--- config.mk ---
export PLATFORM = asap7
export DESIGN_NAME = seg10_scan_ctrl
export DESIGN_NICKNAME = d
export VERILOG_FILES = /design/src/rtl/seg10_pkg.sv /design/src/rtl/seg10_digit_bank.sv /design/src/rtl/seg10_scan_ctrl.sv
export SDC_FILE = /design/constraint.sdc
export NUM_CORES = 1
export LEC_CHECK = 0
export BUFFER_PORTS_ARGS = -buffer_cell BUFx2_ASAP7_75t_R
export CAP_MARGIN = 0
export CORE_MARGIN = 2
export CORE_UTILIZATION = 45
export CORNER = TC
export CTS_BUF_LIST = BUFx8_ASAP7_75t_R
export DETAILED_ROUTE_END_ITERATION = 7
export GPL_TIMING_DRIVEN = 0
export PLACE_DENSITY_LB_ADDON = 0.15
export SYNTH_ARGS = -nofsm -noshare
export SYNTH_HDL_FRONTEND = slang
export SYNTH_SLANG_ARGS = --single-unit
export TNS_END_PERCENT = 30
--- constraint.sdc ---
# times in ps, capacitances in fF
create_clock -name clk -period 890 [get_ports clk]
set_clock_uncertainty 5 [all_clocks]
set_input_delay 178 -clock clk [delete_from_list [all_inputs] [get_ports clk]]
set_output_delay 178 -clock clk [all_outputs]
set_load 5 [all_outputs]
--- src/rtl/seg10_pkg.sv ---
// rtl/seg10_pkg.sv - shared widths and helpers for the seg10 scan controller
package seg10_pkg;

    localparam int DIGIT_W  = 4;
    localparam int BRIGHT_W = 4;

    // Digit index width; never narrower than one bit.
    function automatic int addr_width(input int n);
        return (n <= 2) ? 1 : $clog2(n);
    endfunction

endpackage

--- src/rtl/seg10_digit_bank.sv ---
// rtl/seg10_digit_bank.sv - double-buffered digit value bank with atomic commit
module seg10_digit_bank
    import seg10_pkg::*;
#(
    parameter int NUM_DIGITS = 4,
    parameter int AW         = 2
) (
    input  logic               clk,
    input  logic               reset,
    input  logic               wr_en,
    input  logic [AW-1:0]      wr_addr,
    input  logic [DIGIT_W-1:0] wr_data,
    input  logic               commit,
    input  logic [AW-1:0]      rd_idx,
    output logic [DIGIT_W-1:0] rd_data
);

    logic [DIGIT_W-1:0] shadow_q [NUM_DIGITS];
    logic [DIGIT_W-1:0] active_q [NUM_DIGITS];

    // Out-of-range addresses match no slot, so such writes fall away silently.
    always_ff @(posedge clk or posedge reset) begin
        if (reset) begin
            for (int i = 0; i < NUM_DIGITS; i++) begin
                shadow_q[i] <= '0;
                active_q[i] <= '0;
            end
        end else begin
            for (int i = 0; i < NUM_DIGITS; i++) begin
                if (wr_en && (wr_addr == AW'(i))) begin
                    shadow_q[i] <= wr_data;
                end
                if (commit) begin
                    active_q[i] <= shadow_q[i];
                end
            end
        end
    end

    assign rd_data = active_q[rd_idx];

endmodule

--- src/rtl/seg10_scan_ctrl.sv ---
// rtl/seg10_scan_ctrl.sv - time-multiplexed digit scan with blanking and PWM brightness
module seg10_scan_ctrl
    import seg10_pkg::*;
#(
    parameter int NUM_DIGITS   = 4,
    parameter int DWELL_WIDTH  = 10,
    parameter int BLANK_CYCLES = 16,
    localparam int AW          = addr_width(NUM_DIGITS)
) (
    input  logic                  clk,
    input  logic                  reset,
    input  logic                  wr_valid,
    output logic                  wr_ready,
    input  logic [AW-1:0]         wr_addr,
    input  logic [DIGIT_W-1:0]    wr_data,
    input  logic [BRIGHT_W-1:0]   brightness,
    output logic [DIGIT_W-1:0]    count,
    output logic [NUM_DIGITS-1:0] digit_en,
    output logic                  sync
);

    localparam logic [AW-1:0]          IDX_LAST  = AW'(NUM_DIGITS - 1);
    localparam logic [DWELL_WIDTH-1:0] BLANK_END = DWELL_WIDTH'(BLANK_CYCLES);

    logic [DWELL_WIDTH-1:0] dwell_q, dwell_d;
    logic [AW-1:0]          idx_q, idx_d;
    logic [BRIGHT_W-1:0]    bright_q, bright_d;
    logic                   slot_end, frame_end, wr_fire, lit;

    always_comb begin
        slot_end  = &dwell_q;
        frame_end = slot_end && (idx_q == IDX_LAST);
        dwell_d   = dwell_q + 1'b1;
        idx_d     = idx_q;
        if (slot_end) begin
            idx_d = (idx_q == IDX_LAST) ? '0 : idx_q + 1'b1;
        end
        bright_d  = frame_end ? brightness : bright_q;
    end

    always_ff @(posedge clk or posedge reset) begin
        if (reset) begin
            dwell_q  <= '0;
            idx_q    <= '0;
            bright_q <= '0;
        end else begin
            dwell_q  <= dwell_d;
            idx_q    <= idx_d;
            bright_q <= bright_d;
        end
    end

    // Writes are refused only on the commit cycle so a commit never races a write.
    assign wr_ready = !frame_end;
    assign wr_fire  = wr_valid && wr_ready;

    seg10_digit_bank #(
        .NUM_DIGITS (NUM_DIGITS),
        .AW         (AW)
    ) u_bank (
        .clk     (clk),
        .reset   (reset),
        .wr_en   (wr_fire),
        .wr_addr (wr_addr),
        .wr_data (wr_data),
        .commit  (frame_end),
        .rd_idx  (idx_q),
        .rd_data (count)
    );

    // Top four dwell bits form a 16-step PWM ramp inside each slot.
    assign lit      = (dwell_q >= BLANK_END)
                   && (dwell_q[DWELL_WIDTH-1 -: BRIGHT_W] < bright_q);
    assign digit_en = lit ? (NUM_DIGITS'(1) << idx_q) : '0;
    assign sync     = (idx_q == '0) && (dwell_q == '0);

endmodule

==> flow_summary.ini <==
[worst_setup_path]
crit_type = reg2out
rr_endpoint = u_bank.active_q[1]$_DFFE_PP0P_
critical_path_peak_fanout = 8
startpoint = dwell_q[0]$_DFF_PP0_
arrival_ps = 359
crit_required_ps = 707
ff2ff_path_depth = 6
crit_path_start_kind = flop
r2r_slack_ps = 558
end_kind = primary output
r2r-start = dwell_q[0]$_DFF_PP0_

[placement]
post-place-ws_ps = 400
io_buffers = 22
place_hpwl_um = 524
dp.cells = 361
detailed_place.area_um2 = 42.2
place_congestion = 0.554

[clock_network]
clkSinkCount = 48
cts-root-buf = BUFx8
clk_latency_ps = 48
ctsHtreeMaxLevel = 2
post-cts-setup-buffers = 0
path_clk_slew_ps = 18
clock_path_buffers = 2
ctsResizeCount = 0
cts_tree = done
ctsHoldBuffers = 0
numCtsBuffers = 5

[run]
drv_cap = 0

[drt]
route.m3.wl_um = 324
dr.pass1.iters = 2
first_iter_violations = 37
drcViolationCount = 0
wire_per_inst_um = 1.86
num_vias = 2369
drt-m2-wl_um = 269
detail-route-antenna-nets = 0
vias_per_cell = 6.44
drt-total-wl_um = 684
m4_length_um = 65

[min_path]
whs_path_depth = 1
min_to = u_bank.active_q[7]$_DFFE_PP0P_
hold_start = u_bank.shadow_q[7]$_DFFE_PP0P_
hold_class = reg2reg

[sta]
setup_viol = 0
maxSlewViolCount = 0
fin_setup_tns_ps = 0
slew-limit-headroom_pct = 68.0
finalCriticalPeriod_ps = 542
rsz0062_at_grt = false
max_freq_mhz = 1840
tightest_slew_ps = 103
hold_violations = 0
setup_ws_ps = 348
post-route-period-util_pct = 60.9

[power_and_ir_drop]
ir_worst_vdd_mv = 0.776
cellLeakagePower_uw = 0.0338
power.total_uw = 100
powerDensity_nw_per_um2 = 2330

[synthesis]
synthCells = 227
ys_ff_latch = 48
yosysWarnings = 1
synth_area_per_cell_um2 = 0.160
ys_seq_area_share_pct = 50.1
yosysUniqueCellTypes = 28
syn-cell-area_um2 = 36.3

[floorplan]
die_y_um = 13.0
num_rows = 32
die-area_um2 = 168
core_um2 = 77.0
io_pins = 23
chipWidth_um = 13.0
start_util_pct = 47.1

[global_routing]
grt_start_max_net_pins = 28
grt_use_m3_pct = 9.84
grt_busiest_layer = M2
use_m2_pct = 11.8
overflow = 0
first_global_vias = 2138
gr-usage-m4_pct = 1.86
grt_usage_pct = 5.13
grt_pass1_wl_um = 1090

[layout]
final-instance-count-excl-fill = 368
fin_area_um2 = 43.1
antenna_cells = 0
syn_to_final_growth_pct = 18.8
nets = 317
final_layout_size_suffix_gt1_share_pct = 37.2

[status]
status = complete, no violations
## worst max-delay path, stage by stage (launching register included)
cell	delay, ps
DFFASRHQNx1	80
OR4x1	65
OR5x1	62
NOR2x1	42
INVx2	25
BUFx2	34
## routing by layer
layer,vias up,part of all wire (%)
M7,-,0
M6,0,0
M5,0,3.5
M4,19,9.5
M3,110,47
M2,1343,39
M1,897,-
## registers in the layout (all words and copies together) (netlist names)
signal           cells
u_bank.active_q     16
u_bank.shadow_q     16
dwell_q             10
bright_q             4
idx_q                2
## through the flow
step	hold WS [ps]	utilization, %
finish	53.0	56.0
global route	55.4	56.0
CTS	53.6	56.0
detailed placement	55.2	54.8
global placement	54.6	54.3
floorplan	52.6	-
## worst max-delay path by stage
stage,to,slack [ps],cells after the start
6_report,wr_ready,348,5
3_5_place_dp,wr_ready,400,5
4_1_cts,wr_ready,345,5
2_1_floorplan,wr_ready,446,4
5_1_grt,wr_ready,337,5
3_3_place_gp,wr_ready,401,5
## kinds of logic (layout without fill, tap and decap cells)
kind of cell | Yosys count | in the layout | synth area share [%]
DFF | 48 | 48 | 50.1
and+or+nand+nor | 38 | 38 | 9.60
xor gates and xnor gates | 7 | 7 | 3.09
AOI/OAI and AO/OA | 97 | 97 | 31.1
buffers and inverters | 36 | 66 | 5.95
other | 1 | 48 | 0.121
## report_power, final
part           switching (uW)  internal [uW]  total (uW)
combinational            5.99           3.99        10.0
clock                    20.1           19.7        39.8
sequential               2.79           47.8        50.6
total                    28.9           71.6         100
## Yosys cell counts
cell         number  area (um^2)
OA211x2          20         2.33
AO21x1            5        0.437
INVx2             1       0.0583
TIEHIx1           1       0.0437
AOI21x1          26         3.03
XOR2x2            5        0.802
OR2x2             6        0.525
OR3x1             7        0.612
NOR2x1            3        0.262
AND3x1            5        0.437
OA21x2           26         2.65
AND2x2            7        0.612
BUFx3             2        0.175
AND4x1            2        0.204
NAND2x1           4        0.350
OR5x1             1        0.117
DFFASRHQNx1      48         18.2
OAI21x1          13         1.52
XNOR2x2           2        0.321
AO211x2           4        0.933
BUFx6f            2        0.292
BUFx2             7        0.510
INVx1            23         1.01
AO22x1            2        0.262
BUFx4f            1        0.117
AO32x1            1        0.117
OR4x1             2        0.204
NOR3x1            1        0.160
## final cells by class
class                      instances  area, um^2
fill                             449        33.9
sequential                        48        18.2
multi-input combinational        142        15.9
tie                               48        2.10
timing repair buffer              23        1.92
tap                               64        1.87
buffer                            12        1.09
inverter                          24        1.08
clock buffer                       5       0.875
clock inverter                     2       0.102
## cell usage in the layout, fill, tap and decap left out, drive strengths merged
| cell type | netlist | final |
|---|---|---|
| OR2 | 6 | 6 |
| OR5 | 1 | 1 |
| XNOR2 | 2 | 2 |
| AND3 | 5 | 5 |
| OAI21 | 13 | 13 |
| OR4 | 2 | 2 |
| AO32 | 1 | 1 |
| AND4 | 2 | 2 |
| INV | 24 | 26 |
| BUF | 12 | 40 |
| AO211 | 4 | 4 |
| OA21 | 26 | 26 |
| OR3 | 7 | 7 |
| NOR3 | 1 | 1 |
| AND2 | 7 | 7 |
| DFFASRHQN | 48 | 48 |
| NAND2 | 4 | 4 |
| NOR2 | 3 | 3 |
| OA211 | 20 | 20 |
| AO22 | 2 | 2 |
| AO21 | 5 | 5 |
| TIEHI | 1 | 48 |
| AOI21 | 26 | 26 |
| XOR2 | 5 | 5 |
(Power assumes the default switching activity.)
